--- src/rtl/result_monitor.sv ---
// result_monitor
//   Receiving end of the stimulus path. Rebuilds the expected DUT result from the
//   delayed operands, aligns it to the DUT output through a delay line tapped at
//   L = D - OPND_LAT, and compares the two every cycle once aligned. Counts the
//   compared vectors and the mismatches, and flags an unsupported measured delay.
//   Optional feature macro: MON_CAPTURE_EN (first-mismatch capture registers/ports).
// Ports
//   clk_dut, reset         clock (posedge) and async active-high reset
//   i_dut_delay            measured DUT delay D, all-ones = not yet measured
//   i_drive_delayed_a/b    operands, OPND_LAT cycles after drive
//   i_zero_inject          driver forced zero operands in this (delayed) cycle
//   i_dut_out              DUT result
//   i_clear                sync clear of counters, error flag and capture
//   o_state                one-hot FSM state (IDLE/FILL/CHECK/LATERR)
//   o_test_count/err_count saturating counters
//   o_error, o_lat_err     sticky mismatch flag, delay-out-of-range flag
//   o_fail_*               (MON_CAPTURE_EN) first mismatch operands/results
module result_monitor #(
    parameter int unsigned WIDTH    = 32,
    parameter int unsigned OP       = 0,
    parameter int unsigned MAX_LAT  = 15,
    parameter int unsigned OPND_LAT = 2,
    parameter int unsigned CNT_W    = 32
) (
    input  logic             clk_dut,
    input  logic             reset,
    input  logic [WIDTH-1:0] i_dut_delay,
    input  logic [WIDTH-1:0] i_drive_delayed_a,
    input  logic [WIDTH-1:0] i_drive_delayed_b,
    input  logic             i_zero_inject,
    input  logic [WIDTH-1:0] i_dut_out,
    input  logic             i_clear,
    output logic [3:0]       o_state,
    output logic [CNT_W-1:0] o_test_count,
    output logic [CNT_W-1:0] o_err_count,
    output logic             o_error,
    output logic             o_lat_err
`ifdef MON_CAPTURE_EN
    ,
    output logic [WIDTH-1:0] o_fail_a,
    output logic [WIDTH-1:0] o_fail_b,
    output logic [WIDTH-1:0] o_fail_got,
    output logic [WIDTH-1:0] o_fail_exp,
    output logic             o_fail_valid
`endif
);

    localparam int unsigned TAP_W = (MAX_LAT < 2) ? 1 : $clog2(MAX_LAT + 1);

    typedef enum logic [3:0] {
        S_IDLE   = 4'b0001,
        S_FILL   = 4'b0010,
        S_CHECK  = 4'b0100,
        S_LATERR = 4'b1000
    } state_t;

    state_t                         state, state_nxt;
    logic [WIDTH-1:0]               tap0;
    logic [MAX_LAT:1][WIDTH-1:0]    exp_line;
    logic [MAX_LAT:1]               mask_line;
    logic [WIDTH-1:0]               exp_tap;
    logic                           mask_tap;
    logic [TAP_W-1:0]               tap_l;
    logic [TAP_W-1:0]               fill_cnt;
    logic [TAP_W-1:0]               l_meas;
    logic                           d_valid;
    logic                           d_bad;
    logic                           cmp_en_c;
    logic                           mismatch_c;

    // Reference function on the delayed operands (tap 0)
    always_comb begin
        if (OP == 0)      tap0 = i_drive_delayed_a + i_drive_delayed_b;
        else if (OP == 1) tap0 = i_drive_delayed_a - i_drive_delayed_b;
        else              tap0 = i_drive_delayed_a * i_drive_delayed_b;
    end

    // Expected-value and zero-inject mask delay lines, kept strictly parallel
    always_ff @(posedge clk_dut or posedge reset) begin
        if (reset) begin
            exp_line  <= '0;
            mask_line <= '0;
        end else begin
            exp_line[1]  <= tap0;
            mask_line[1] <= i_zero_inject;
            for (int unsigned k = 2; k <= MAX_LAT; k++) begin
                exp_line[k]  <= exp_line[k-1];
                mask_line[k] <= mask_line[k-1];
            end
        end
    end

    // Tap L selection; L = 0 uses the combinational tap
    always_comb begin
        exp_tap  = tap0;
        mask_tap = i_zero_inject;
        if (tap_l != '0) begin
            exp_tap  = exp_line[tap_l];
            mask_tap = mask_line[tap_l];
        end
    end

    // Measured delay qualification
    assign d_valid = (i_dut_delay != '1);
    assign d_bad   = (i_dut_delay < WIDTH'(OPND_LAT)) ||
                     (i_dut_delay > WIDTH'(OPND_LAT + MAX_LAT));
    assign l_meas  = TAP_W'(i_dut_delay - WIDTH'(OPND_LAT));

    // State register
    always_ff @(posedge clk_dut or posedge reset) begin
        if (reset) state <= S_IDLE;
        else       state <= state_nxt;
    end

    // Next-state and compare enable
    always_comb begin
        state_nxt = state;
        cmp_en_c  = 1'b0;
        case (state)
            S_IDLE:   if (d_valid) state_nxt = d_bad ? S_LATERR : S_FILL;
            S_FILL:   if (fill_cnt == tap_l) state_nxt = S_CHECK;
            S_CHECK:  cmp_en_c = !mask_tap;
            S_LATERR: state_nxt = S_LATERR;
            default:  state_nxt = S_IDLE;
        endcase
    end

    assign mismatch_c = cmp_en_c && (i_dut_out != exp_tap);

    // Tap index tracks the measurement while idle, frozen afterwards; FILL counts L+1 cycles
    always_ff @(posedge clk_dut or posedge reset) begin
        if (reset) begin
            tap_l    <= '0;
            fill_cnt <= '0;
        end else if (state == S_IDLE) begin
            tap_l    <= l_meas;
            fill_cnt <= '0;
        end else if (state == S_FILL) begin
            fill_cnt <= fill_cnt + TAP_W'(1);
        end
    end

    // Saturating counters and sticky flags; clear has priority over a compare
    always_ff @(posedge clk_dut or posedge reset) begin
        if (reset) begin
            o_test_count <= '0;
            o_err_count  <= '0;
            o_error      <= 1'b0;
            o_lat_err    <= 1'b0;
        end else begin
            o_lat_err <= (state_nxt == S_LATERR);
            if (i_clear) begin
                o_test_count <= '0;
                o_err_count  <= '0;
                o_error      <= 1'b0;
            end else if (cmp_en_c) begin
                if (o_test_count != '1) o_test_count <= o_test_count + CNT_W'(1);
                if (mismatch_c) begin
                    if (o_err_count != '1) o_err_count <= o_err_count + CNT_W'(1);
                    o_error <= 1'b1;
                end
            end
        end
    end

    assign o_state = state;

`ifdef MON_CAPTURE_EN
    logic [MAX_LAT:1][WIDTH-1:0] a_line;
    logic [MAX_LAT:1][WIDTH-1:0] b_line;
    logic [WIDTH-1:0]            a_tap;
    logic [WIDTH-1:0]            b_tap;

    // Operand lines parallel to the expected line, for the capture
    always_ff @(posedge clk_dut or posedge reset) begin
        if (reset) begin
            a_line <= '0;
            b_line <= '0;
        end else begin
            a_line[1] <= i_drive_delayed_a;
            b_line[1] <= i_drive_delayed_b;
            for (int unsigned k = 2; k <= MAX_LAT; k++) begin
                a_line[k] <= a_line[k-1];
                b_line[k] <= b_line[k-1];
            end
        end
    end

    always_comb begin
        a_tap = i_drive_delayed_a;
        b_tap = i_drive_delayed_b;
        if (tap_l != '0) begin
            a_tap = a_line[tap_l];
            b_tap = b_line[tap_l];
        end
    end

    // First mismatch only; clear re-arms
    always_ff @(posedge clk_dut or posedge reset) begin
        if (reset) begin
            o_fail_a     <= '0;
            o_fail_b     <= '0;
            o_fail_got   <= '0;
            o_fail_exp   <= '0;
            o_fail_valid <= 1'b0;
        end else if (i_clear) begin
            o_fail_a     <= '0;
            o_fail_b     <= '0;
            o_fail_got   <= '0;
            o_fail_exp   <= '0;
            o_fail_valid <= 1'b0;
        end else if (mismatch_c && !o_fail_valid) begin
            o_fail_a     <= a_tap;
            o_fail_b     <= b_tap;
            o_fail_got   <= i_dut_out;
            o_fail_exp   <= exp_tap;
            o_fail_valid <= 1'b1;
        end
    end
`endif

endmodule

--- config.mk ---
export PLATFORM = ihp-sg13g2
export DESIGN_NAME = result_monitor
export DESIGN_NICKNAME = d
export VERILOG_FILES = /design/src/rtl/result_monitor.sv
export SDC_FILE = /design/constraint.sdc
export NUM_CORES = 1
export LEC_CHECK = 0
export CAP_MARGIN = 25
export CORE_MARGIN = 22
export CORE_UTILIZATION = 29
export DETAILED_ROUTE_END_ITERATION = 7
export DONT_BUFFER_PORTS = 1
export HOLD_SLACK_MARGIN = 0.02
export RECOVER_POWER = 25
export SYNTH_ARGS = -nofsm -noshare
export SYNTH_HDL_FRONTEND = slang
export SYNTH_SLANG_ARGS = --single-unit
--- constraint.sdc ---
create_clock -name clk_dut -period 10.4 [get_ports clk_dut]
set_input_delay 1.04 -clock clk_dut [delete_from_list [all_inputs] [get_ports clk_dut]]
set_output_delay 1.04 -clock clk_dut [all_outputs]
set_load 0.02 [all_outputs]
==> summary.txt, run 1 <==
CTS tree: built
Syn Inst Count: 2069
Min cycle time layout: 4.91 ns
Worst-Skew Late Latency: 0.34 ns
Post-Syn Nets: 2201
Hold Buf Count CTS: 0
Die Width: 447 microns
Area of the multi-input gates: 0.0163 sq mm
Fillers: 10001
Area of the die: 0.200 sq mm
CTS-repair resized insts: 0
Utilization after layout: 31.3%
Fin. Hold Viols: 0
WP data required: 10.62 ns
Pwr Density: 117 mW/mm^2
Largest net degree at the start of global routing: 80
Starting DRT DRC Count: 826
First-pass detailed-route iteration total: 4
Via density: 7.42
Routed Wire Length: 89100 microns
Post-synth cell types: 38
Period utilisation layout: 47.2%
CTS Buf Count: 89
Reg2reg start: tap_l[2]
Pins over their fanout limit: 1
Placeable Area: 0.161 sq mm
Routed Antenna Nets: 0
Worst Tran Pin Value: 0.783 ns
DRC viols: 0
Hold Crit Class: reg -> reg
H-tree Lvls: 4
Avg Cell Area, Syn: 22.7 sq um
Diode count: 0
Worst path max stage delay: 0.36 ns
Global route overflow: 0
Post-CTS Setup Bufs: 0
CP Capture Type: flip-flop
# rows: 106
Num ports: 202
Initial antenna violation count: 0
Failing checks: max-fanout violations
Leakage: 7.29 uW
First-pass GRT wire length: 132000 microns
DP HPWL: 68200 microns
Hold Startpoint: exp_line[137]
Status: complete, but fails checks
Setup crit start kind: flip-flop
Main synth FF type: dfrbpq_1
Crit path top cell by count: buf_1
Maximum fanout along the worst path: 8
Vias in the first global route: 16909
Final setup viols: 0
CP cell instances: buf_1 -> buf_1 -> buf_1 -> buf_1 -> buf_1 -> buf_1 -> buf_1 -> mux4_1 -> nand2_1 -> a21oi_1 -> a221oi_1 -> xnor2_1 -> nor4_1 -> nand4_1 -> nor4_2 -> nand4_1 -> nor4_2 -> and2_1 -> buf_1 -> buf_1 -> buf_1 -> nor3_1 -> mux2_1
FMAX: 204 MHz
Final net count: 2269
Chip Height: 447 microns
Wire per inst: 41.5 microns
N_taps: 0
Setup Crit Path Kind: reg -> reg
Clk sink count: 572
Share of cells above drive strength 1: 5.73%
WP data arrival: 5.13 ns
CTS max path bufs: 3
Syn. warnings: 1
Clock slew at reported path FFs: 0.02 ns
Setup tns final: 0 ns
Crit. Startpoint: tap_l[2]
Total GRT Usage: 5.69%
CP max stage cell: nor4_2
Post-synthesis sequential area ratio: 59.6%
Final max-slew violation count: 0
Starting Density: 29.2%
Routability cong.: 0.527
Peak supply drop: 2.15 mV
Seq cells post-synth: 572
Max cap viols: 0
Slew headroom: 68.8%
Number of port buffers: 0
Seq. cell area: 0.0280 sq mm
RSZ-0062 raised after global routing: no
Vias: 15915
Mapped Area: 0.0470 sq mm
Clk_skew: 0.0161 ns
Clk root buf: buf_16
Synth-to-layout area growth: 7.29%
-- placed cells by master (no fill, tap or decap), types with 2 or more instances in the layout --
| cell | netlist | layout |
|---|---|---|
| or2_1 | 21 | 21 |
| nor2_2 | 2 | 2 |
| a21oi_2 | 4 | 4 |
| xnor2_1 | 51 | 51 |
| and3_1 | 22 | 22 |
| nand2_1 | 87 | 87 |
| buf_16 | 1 | 97 |
| nor4_1 | 28 | 28 |
| xor2_1 | 67 | 67 |
| a22oi_1 | 40 | 40 |
| nor2b_1 | 34 | 34 |
| o21ai_1 | 88 | 88 |
| nand4_1 | 36 | 36 |
| or4_1 | 7 | 7 |
| nand3_1 | 46 | 46 |
| mux2_1 | 105 | 105 |
| buf_1 | 93 | 181 |
| nor3_1 | 46 | 46 |
| mux4_1 | 104 | 104 |
| nor4_2 | 9 | 9 |
| nand2b_1 | 22 | 22 |
| a21oi_1 | 83 | 83 |
| nand3b_1 | 15 | 15 |
| dfrbpq_1 | 572 | 572 |
| nand2_2 | 3 | 3 |
| inv_2 | 4 | 5 |
| nor2_1 | 138 | 138 |
| inv_1 | 73 | 73 |
| or3_1 | 15 | 15 |
| and4_1 | 19 | 19 |
| a221oi_1 | 40 | 40 |
| and2_1 | 48 | 48 |
| a21o_1 | 34 | 34 |
-- logic make-up (layout without fill, tap and decap cells) --
logic type      count (synthesis)  after routing  synth area share (%)
xor+xnor                      118            118                  3.64
compound gates                290            290                  6.53
mux                           209            209                  12.5
buf+inv                       281            357                  5.83
flops                         572            572                  59.6
simple gates                  599            599                  11.9
-- Yosys cell counts, types with 35 or more instances --
library cell / n / area (sq um)
mux4_1: 104 / 3960
nor3_1: 46 / 417
a22oi_1: 40 / 434
nor2_1: 138 / 1000
buf_1: 93 / 675
nand3_1: 46 / 417
nand4_1: 36 / 392
a21oi_1: 83 / 753
buf_4: 35 / 508
nand2_1: 87 / 631
inv_1: 73 / 397
xnor2_1: 51 / 740
and2_1: 48 / 435
dfrbpq_1: 572 / 28000
xor2_1: 67 / 973
a221oi_1: 40 / 581
mux2_1: 105 / 1910
o21ai_1: 88 / 798
buf_2: 47 / 426
-- cell type report --
cell class              instances  share of cell area [%]
clock inverters                 1                  0.0108
repair buffers                181                    2.60
multi-input cells            1216                    32.2
clock buffers                  98                    8.77
inverters                      77                   0.849
flip-flops and latches        572                    55.5
-- metrics by stage --
stage               hold WS (ns)  instances  area, sq um  total power [uW]  setup slack (ns)
detailed placement         0.194       2046        46000              3910              5.19
global placement           0.193       2046        46000              3910              5.28
floorplan                  0.191       2069        47000              3870              4.33
global route               0.151       2145        50400              6080              5.00
finish                     0.188       2145        50400              5930              5.49
CTS                        0.146       2145        50400              5950              5.42
-- critical path, delay by kind of cell, from the launching register on --
| kind | cells | cell delay (ns) |
|---|---|---|
| buffers and inverters | 10 | 2.32 |
| AO/OA/AOI/OAI | 2 | 0.20 |
| XOR/XNOR | 1 | 0.11 |
| flip-flops | 1 | 0.24 |
| multiplexers | 2 | 0.33 |
| AND/OR/NAND/NOR | 8 | 1.60 |
-- final timing paths --
path,end,slack (ns),depth (start not counted)
hold / removal,exp_line[169],0.19,0
max in group asynchronous,exp_line[160],7.68,9
setup reg to reg,o_err_count[22],5.49,23
hold reg to reg,exp_line[169],0.19,0
setup / recovery,o_err_count[22],5.49,23
min in group asynchronous,exp_line[371],1.07,2
-- per-layer routing --
layer	global-route usage (%)	wire length (microns)
Metal2	13.4	46500
Metal3	9.63	41600
Metal4	0.0416	1020
Metal5	0	0
-- power breakdown --
| group | switching [uW] | total [uW] | internal [uW] |
|---|---|---|---|
| Sequential | 108 | 3550 | 3440 |
| Combinational | 164 | 340 | 176 |
| Clock | 670 | 2040 | 1360 |
| Total | 941 | 5930 | 4980 |
-- sequential cells by signal, summed over array words and instances, names as in the netlist --
name          cells
exp_line        480
fill_cnt          4
mask_line        15
o_err_count      32
o_error           1
o_lat_err         1
o_state           3
o_test_count     32
tap_l             4
No activity file was read; power rests on OpenSTA's default activity.
==> inputs of run 2 (changes only) <==
- ABC_AREA: default -> 1
- clock period: 10.4 -> 4.9 ns (I/O delays scaled with it)
==> run 2 against run 1 <==
The flow still finishes with violations (max-fanout violations). Sequential share of layout area rose by 2.4 points. Count of clock-buffer cells in the layout shrank 1. Total power up 100%. Routed wire length fell by 4.5%.
==> summary.txt, run 2 <==
Placeable Area: 0.150 sq mm (-7.1%)
CTS max path bufs: 3 (unchanged)
Max layer used: Metal5
Final net count: 2612 (+15%)
Setup Crit Path Kind: reg -> reg
Clk_skew: 0.0160 ns (-0.0000945 ns)
Most frequent cells in the layout: dfrbpq_1, nand2_1, buf_1
PnR worst setup slack: 0.618 ns (-4.87 ns)
Number of port buffers: 0 (unchanged)
Num ports: 202 (unchanged)
WP data required: 5.11 ns (-5.51 ns)
Yosys top cell by area: dfrbpq_1
Routed Antenna Nets: 0 (unchanged)
Share of cells above drive strength 1: 9.29% (+3.6 points)
Failing checks: max-fanout violations
DP HPWL: 64900 microns (-4.9%)
Fin. Hold Viols: 0 (unchanged)
Seq cells post-synth: 572 (unchanged)
Syn. warnings: 1 (unchanged)
Peak supply drop: 7.13 mV (+230%)
Post-synthesis sequential area ratio: 63.9% (+4.3 points)
Worst Tran Pin Value: 0.851 ns (+0.0674 ns)
Metal4 wire length: 686 microns (-33%)
Pins over their fanout limit: 1 (unchanged)
Slew headroom: 66.1% (-2.7 points)
Pwr Density: 250 mW/mm^2 (+110%)
Main synth FF type: dfrbpq_1
Crit path top cell by count: nand2_1
Top cells by count, synth: dfrbpq_1, nand2_1, nand3_1
Worst-Skew Late Latency: 0.34 ns (about the same)
Post-Syn Nets: 2410 (+9.5%)
Hold Crit Class: in -> reg
Synth-to-layout area growth: 10.4%
RSZ-0062 raised after global routing: no
WP data arrival: 4.49 ns (-0.64 ns)
Mapped Area: 0.0438 sq mm (-6.8%)
Metal2 Wirelength: 41200 microns (-12%)
Largest cells by area after synthesis: dfrbpq_1, nand2_1, nand3_1
Clk root buf: buf_16
CTS tree: built
Total GRT Usage: 5.84% (+0.15 points)
First-pass GRT wire length: 128000 microns (-3.0%)
Yosys top cell area share: 63.9% (+4.3 points)
Vias: 16146 (+1.5%)
Routability cong.: 0.535 (+1.6%)
Global route overflow: 0 (unchanged)
Post-synth cell types: 35 (-7.9%)
Final setup viols: 0 (unchanged)
Status: complete, but fails checks
Starting DRT DRC Count: 670 (-19%)
Largest net degree at the start of global routing: 57 (-29%)
Starting Density: 29.3% (+0.096 points)
Period utilisation layout: 87.4% (+40 points)
DRC viols: 0 (unchanged)
Setup tns final: 0 ns (unchanged)
Area of the die: 0.187 sq mm (-6.1%)
First-pass detailed-route iteration total: 5 (+1)
H-tree Lvls: 4 (unchanged)
# rows: 102 (-3.8%)
Syn Inst Count: 2278 (+10%)
Diode count: 0 (unchanged)
CP Capture Type: flip-flop
Routed Wire Length: 85100 microns (-4.5%)
Final non-filler cell total: 2487 (+16%)
Chip Height: 433 microns (-3.1%)
Placed cells: 2389 (+17%)
Max FFs per register: 480 (unchanged)
Placed cell area: 0.0440 sq mm (-4.4%)
Via density: 6.49 (-12%)
Vias in the first global route: 17219 (+1.8%)
CTS Buf Count: 89 (unchanged)
Min cycle time layout: 4.28 ns (-0.632 ns)
Most frequent cell after synthesis: dfrbpq_1
Max cap viols: 0 (unchanged)
FMAX: 234 MHz (+15%)
CP max stage cell: dfrbpq_1
Most common cell after layout, fill and taps aside: dfrbpq_1
Die Width: 433 microns (-3.1%)
Clk sink count: 572 (unchanged)
Biggest regs: exp_line x480, o_err_count x32, o_test_count x32
Final instance area: 0.0484 sq mm (-4.1%)
Wire per inst: 34.2 microns (-18%)
N_taps: 0 (unchanged)
WL Metal3: 43100 microns (+3.7%)
Worst path max stage delay: 0.24 ns (-0.12 ns)
Setup crit start kind: flip-flop
Leakage: 6.66 uW (-8.7%)
Initial antenna violation count: 1 (+1)
Post-place setup slack: 0.517 ns (-4.67 ns)
Largest Register: exp_line
Maximum fanout along the worst path: 8 (unchanged)
Avg Cell Area, Syn: 19.2 sq um (-15%)
Clock slew at reported path FFs: 0.02 ns (about the same)
Final max-slew violation count: 0 (unchanged)
Utilization after layout: 32.3% (+1.0 points)
## run 2: changes by cell type in the layout (fill, tap and decap cells not counted), sizes merged, moves of 30 or more
cell    change
xor2       -51
nand3     +119
nand2b    +105
mux4      -104
mux2       -89
nand2     +232
buf        +49
inv       +102
a21oi      +70
a21o       -30
## run 2: worst paths after layout
kind                                from         endpoint  slack, ns  depth (start not counted)
max reg2reg                     tap_l[0]  o_err_count[29]       0.62                         40
min                        i_zero_inject     mask_line[1]       0.18                          0
min in group asynchronous          reset    exp_line[478]       0.34                          1
max                             tap_l[0]  o_err_count[29]       0.62                         40
max in group asynchronous          reset    exp_line[296]       3.23                          7
min reg2reg                 exp_line[76]    exp_line[108]       0.20                          0
## run 2: kinds of logic (layout without fill, tap and decap cells)
kind of cell    after synthesis  in the layout  synth area share, %
flops                       572            572                 63.9
compound gates              371            371                 8.46
buf+inv                     299            508                 6.05
simple gates                963            963                 19.0
xor+xnor                     57             57                 1.89
mux                          16             16                0.663
## run 2: critical path: cells and delay by family (launching register included)
kind	cells	cell delay, ns
simple gates	31	2.57
compound gates	2	0.17
buf+inv	6	1.09
flops	1	0.24
xor+xnor	1	0.09
## run 2: layer usage
layer,vias to the layer above,global-route usage [%]
Metal1,8445,-
Metal2,7554,12.7
Metal3,135,10.8
Metal4,12,0.00665
Metal5,-,0
## run 2: repair_timing
item                                    4_1_cts  5_1_grt
setup buffers                                 0        0
resized for setup                             0        1
hold buffers                                  0        0
endpoints found under the setup margin        0        6
hold endpoints to repair                      0        0
## run 2: metrics by stage
stage               hold slack, ns  total power [uW]
global route                0.0895             12400
CTS                          0.104             12100
global placement             0.192              7850
floorplan                    0.191              7700
finish                       0.181             12100
detailed placement           0.193              7860
## run 2: where the power goes
part	internal, uW	total (uW)	switching [uW]
combinational	259	650	391
sequential	7000	7180	175
clock	2870	4270	1390
## run 2: final cells by class
cell class	count	area [sq um]
Clock inverter	1	10.9
Multi-Input combinational cell	1407	13200
Inverter	179	1130
Clock buffer	97	4400
Timing Repair Buffer	231	1680
Fill cell	9440	101000
Sequential cell	572	28000
==> inputs of run 3 (changes only) <==
- BUFFER_PORTS_ARGS: default -> -buffer_cell sg13g2_buf_2
- DONT_BUFFER_PORTS: 1 -> default
==> run 3 against run 2 <==
The flow still finishes with violations (max-fanout violations). Non-clock buffer count increased by 205. Clock skew decreased by 0.0056 ns. Cell count rose by 8.2%. Die area did not move. Worst setup slack got worse by 0.032 ns. Total power increased by 0.53%. Register-to-register slack got worse by 0.03 ns. Via count up 3.5%. Critical path type unchanged. Largest cell class unchanged. Largest power group unchanged. Highest routed layer is now Metal4.
==> summary.txt, run 3 (synthesis gave the netlist of run 2 again) <==
Period utilisation layout: 88.0% (+0.65 points)
DRC viols: 0 (unchanged)
Failing checks: max-fanout violations
Placeable Area: 0.150 sq mm (unchanged)
Fillers: 9363 (-0.82%)
Die Width: 433 microns (unchanged)
PnR worst setup slack: 0.586 ns (-0.0317 ns)
N_taps: 0 (unchanged)
Clock slew at reported path FFs: 0.02 ns (about the same)
Worst path max stage delay: 0.23 ns (about the same)
CP max stage cell: dfrbpq_1
Final instance area: 0.0502 sq mm (+3.8%)
Post-place setup slack: 0.390 ns (-0.127 ns)
Worst-Skew Late Latency: 0.34 ns (about the same)
CP Capture Type: flip-flop
Largest net degree at the start of global routing: 17 (-70%)
RSZ-0062 raised after global routing: no
Placed cells: 2594 (+8.6%)
Routed Wire Length: 86700 microns (+1.9%)
Chip Height: 433 microns (unchanged)
DP HPWL: 65900 microns (+1.5%)
Internal: 10200 uW (+0.27%)
Max cap viols: 0 (unchanged)
Num ports: 202 (unchanged)
Combinational power share: 5.8% (+0.4 points)
Pins over their fanout limit: 1 (unchanged)
Routability cong.: 0.535 (about the same)
Share of cells above drive strength 1: 16.1% (+6.8 points)
Pwr Density: 242 mW/mm^2 (-3.2%)
Vias in the first global route: 18102 (+5.1%)
Worst Tran Pin Value: 0.905 ns (+0.0546 ns)
WP data arrival: 4.53 ns (+0.04 ns)
Vias: 16719 (+3.5%)
# rows: 102 (unchanged)
WP data required: 5.11 ns (about the same)
Via density: 6.21 (-4.3%)
Diode count: 0 (unchanged)
Setup Crit Path Kind: reg -> reg
Crit path top cell by count: nand2_1
Seq. cell area: 0.0280 sq mm (unchanged)
Min cycle time layout: 4.31 ns (+0.0317 ns)
CTS max path bufs: 3 (unchanged)
Status: complete, but fails checks
Setup tns final: 0 ns (unchanged)
Setup crit start kind: flip-flop
Flop pwr share: 59.0% (-0.3 points)
Area of the die: 0.187 sq mm (unchanged)
Synth-to-layout area growth: 14.7%
Max FFs per register: 480 (unchanged)
FMAX: 232 MHz (-0.74%)
Starting DRT DRC Count: 605 (-9.7%)
Leakage: 6.57 uW (-1.3%)
Fin. Hold Viols: 0 (unchanged)
Slew headroom: 63.9% (-2.2 points)
CTS tree: built
Final non-filler cell total: 2692 (+8.2%)
Global route overflow: 0 (unchanged)
H-tree Lvls: 4 (unchanged)
Area of the multi-input gates: 0.0131 sq mm (about the same)
Largest Register: exp_line
Wire per inst: 32.2 microns (-5.9%)
Starting Density: 29.3% (unchanged)
Number of port buffers: 201 (+201)
Clk_skew: 0.0104 ns (-0.00560 ns)
Placed cell area: 0.0458 sq mm (+4.2%)
Initial antenna violation count: 0 (-1)
Hold Buf Count CTS: 0 (unchanged)
First-pass GRT wire length: 132000 microns (+2.9%)
Clk root buf: buf_16
Total GRT Usage: 5.95% (+0.11 points)
CTS Buf Count: 89 (unchanged)
Clk sink count: 572 (unchanged)
Clock Power Share: 35.2% (about the same)
Peak supply drop: 7.95 mV (+12%)
Net Sw Frac: 16.4% (+0.21 points)
Final setup viols: 0 (unchanged)
Most common cell after layout, fill and taps aside: dfrbpq_1
Pwr Total: 12200 uW (+0.53%)
Most frequent cells in the layout: dfrbpq_1, nand2_1, buf_1
Final max-slew violation count: 0 (unchanged)
Psw: 2000 uW (+1.9%)
First-pass detailed-route iteration total: 5 (unchanged)
Routed Antenna Nets: 0 (unchanged)
Final net count: 2817 (+7.8%)
Maximum fanout along the worst path: 8 (unchanged)
Hold Crit Class: reg -> reg
Biggest regs: exp_line x480, o_err_count x32, o_test_count x32
## run 3: stage by stage
stage | utilization [%] | hold WS [ns]
floorplan | - | 0.191
global placement | 30.6 | 0.192
detailed placement | 30.6 | 0.193
CTS | 33.6 | 0.180
global route | 33.6 | 0.173
finish | 33.6 | 0.196
## run 3: cell type report
type	count	area share, %
Clock inverter	1	0.0217
Inverter	179	2.24
Timing Repair Buffer	436	7.03
Clock buffer	97	8.76
Multi-Input combinational cell	1407	26.2
Sequential cell	572	55.8
## run 3: layer usage
layer	vias to the layer above	routed length [microns]	GRT usage [%]
Metal5	-	0	0
Metal3	133	43700	11.0
Metal4	0	773	0
Metal2	7717	42200	12.9
Metal1	8869	-	-
## run 3: worst max-delay path: cells and delay by family (launching register included)
kind	cells	cell delay (ns)
DFF	1	0.23
and+or+nand+nor	32	2.68
AOI/OAI and AO/OA	3	0.26
buffers and inverters	5	0.91
xor gates and xnor gates	1	0.09
## run 3: what timing repair did
| action | 4_1_cts | 5_1_grt |
|---|---|---|
| resized for setup | 0 | 3 |
| setup buffers | 0 | 0 |
| setup endpoints to repair | 0 | 10 |
## run 3: worst paths after layout
kind                               start         endpoint  slack, ns  cells past startpoint
min in group asynchronous          reset    exp_line[351]       0.58                      3
max                             tap_l[0]  o_err_count[30]       0.59                     41
max in group asynchronous          reset     exp_line[84]       3.13                      8
min reg2reg                exp_line[373]    exp_line[405]       0.20                      0
min                        exp_line[373]    exp_line[405]       0.20                      0
max reg2reg                     tap_l[0]  o_err_count[30]       0.59                     41
## run 3: power by group through the flow
stage / Clock [uW] / Combinational (uW) / Sequential, uW
floorplan: 0 / 504 / 7190
global placement: 0 / 697 / 7200
detailed placement: 0 / 703 / 7210
CTS: 4320 / 708 / 7180
global route: 4480 / 786 / 7220
finish: 4290 / 703 / 7180
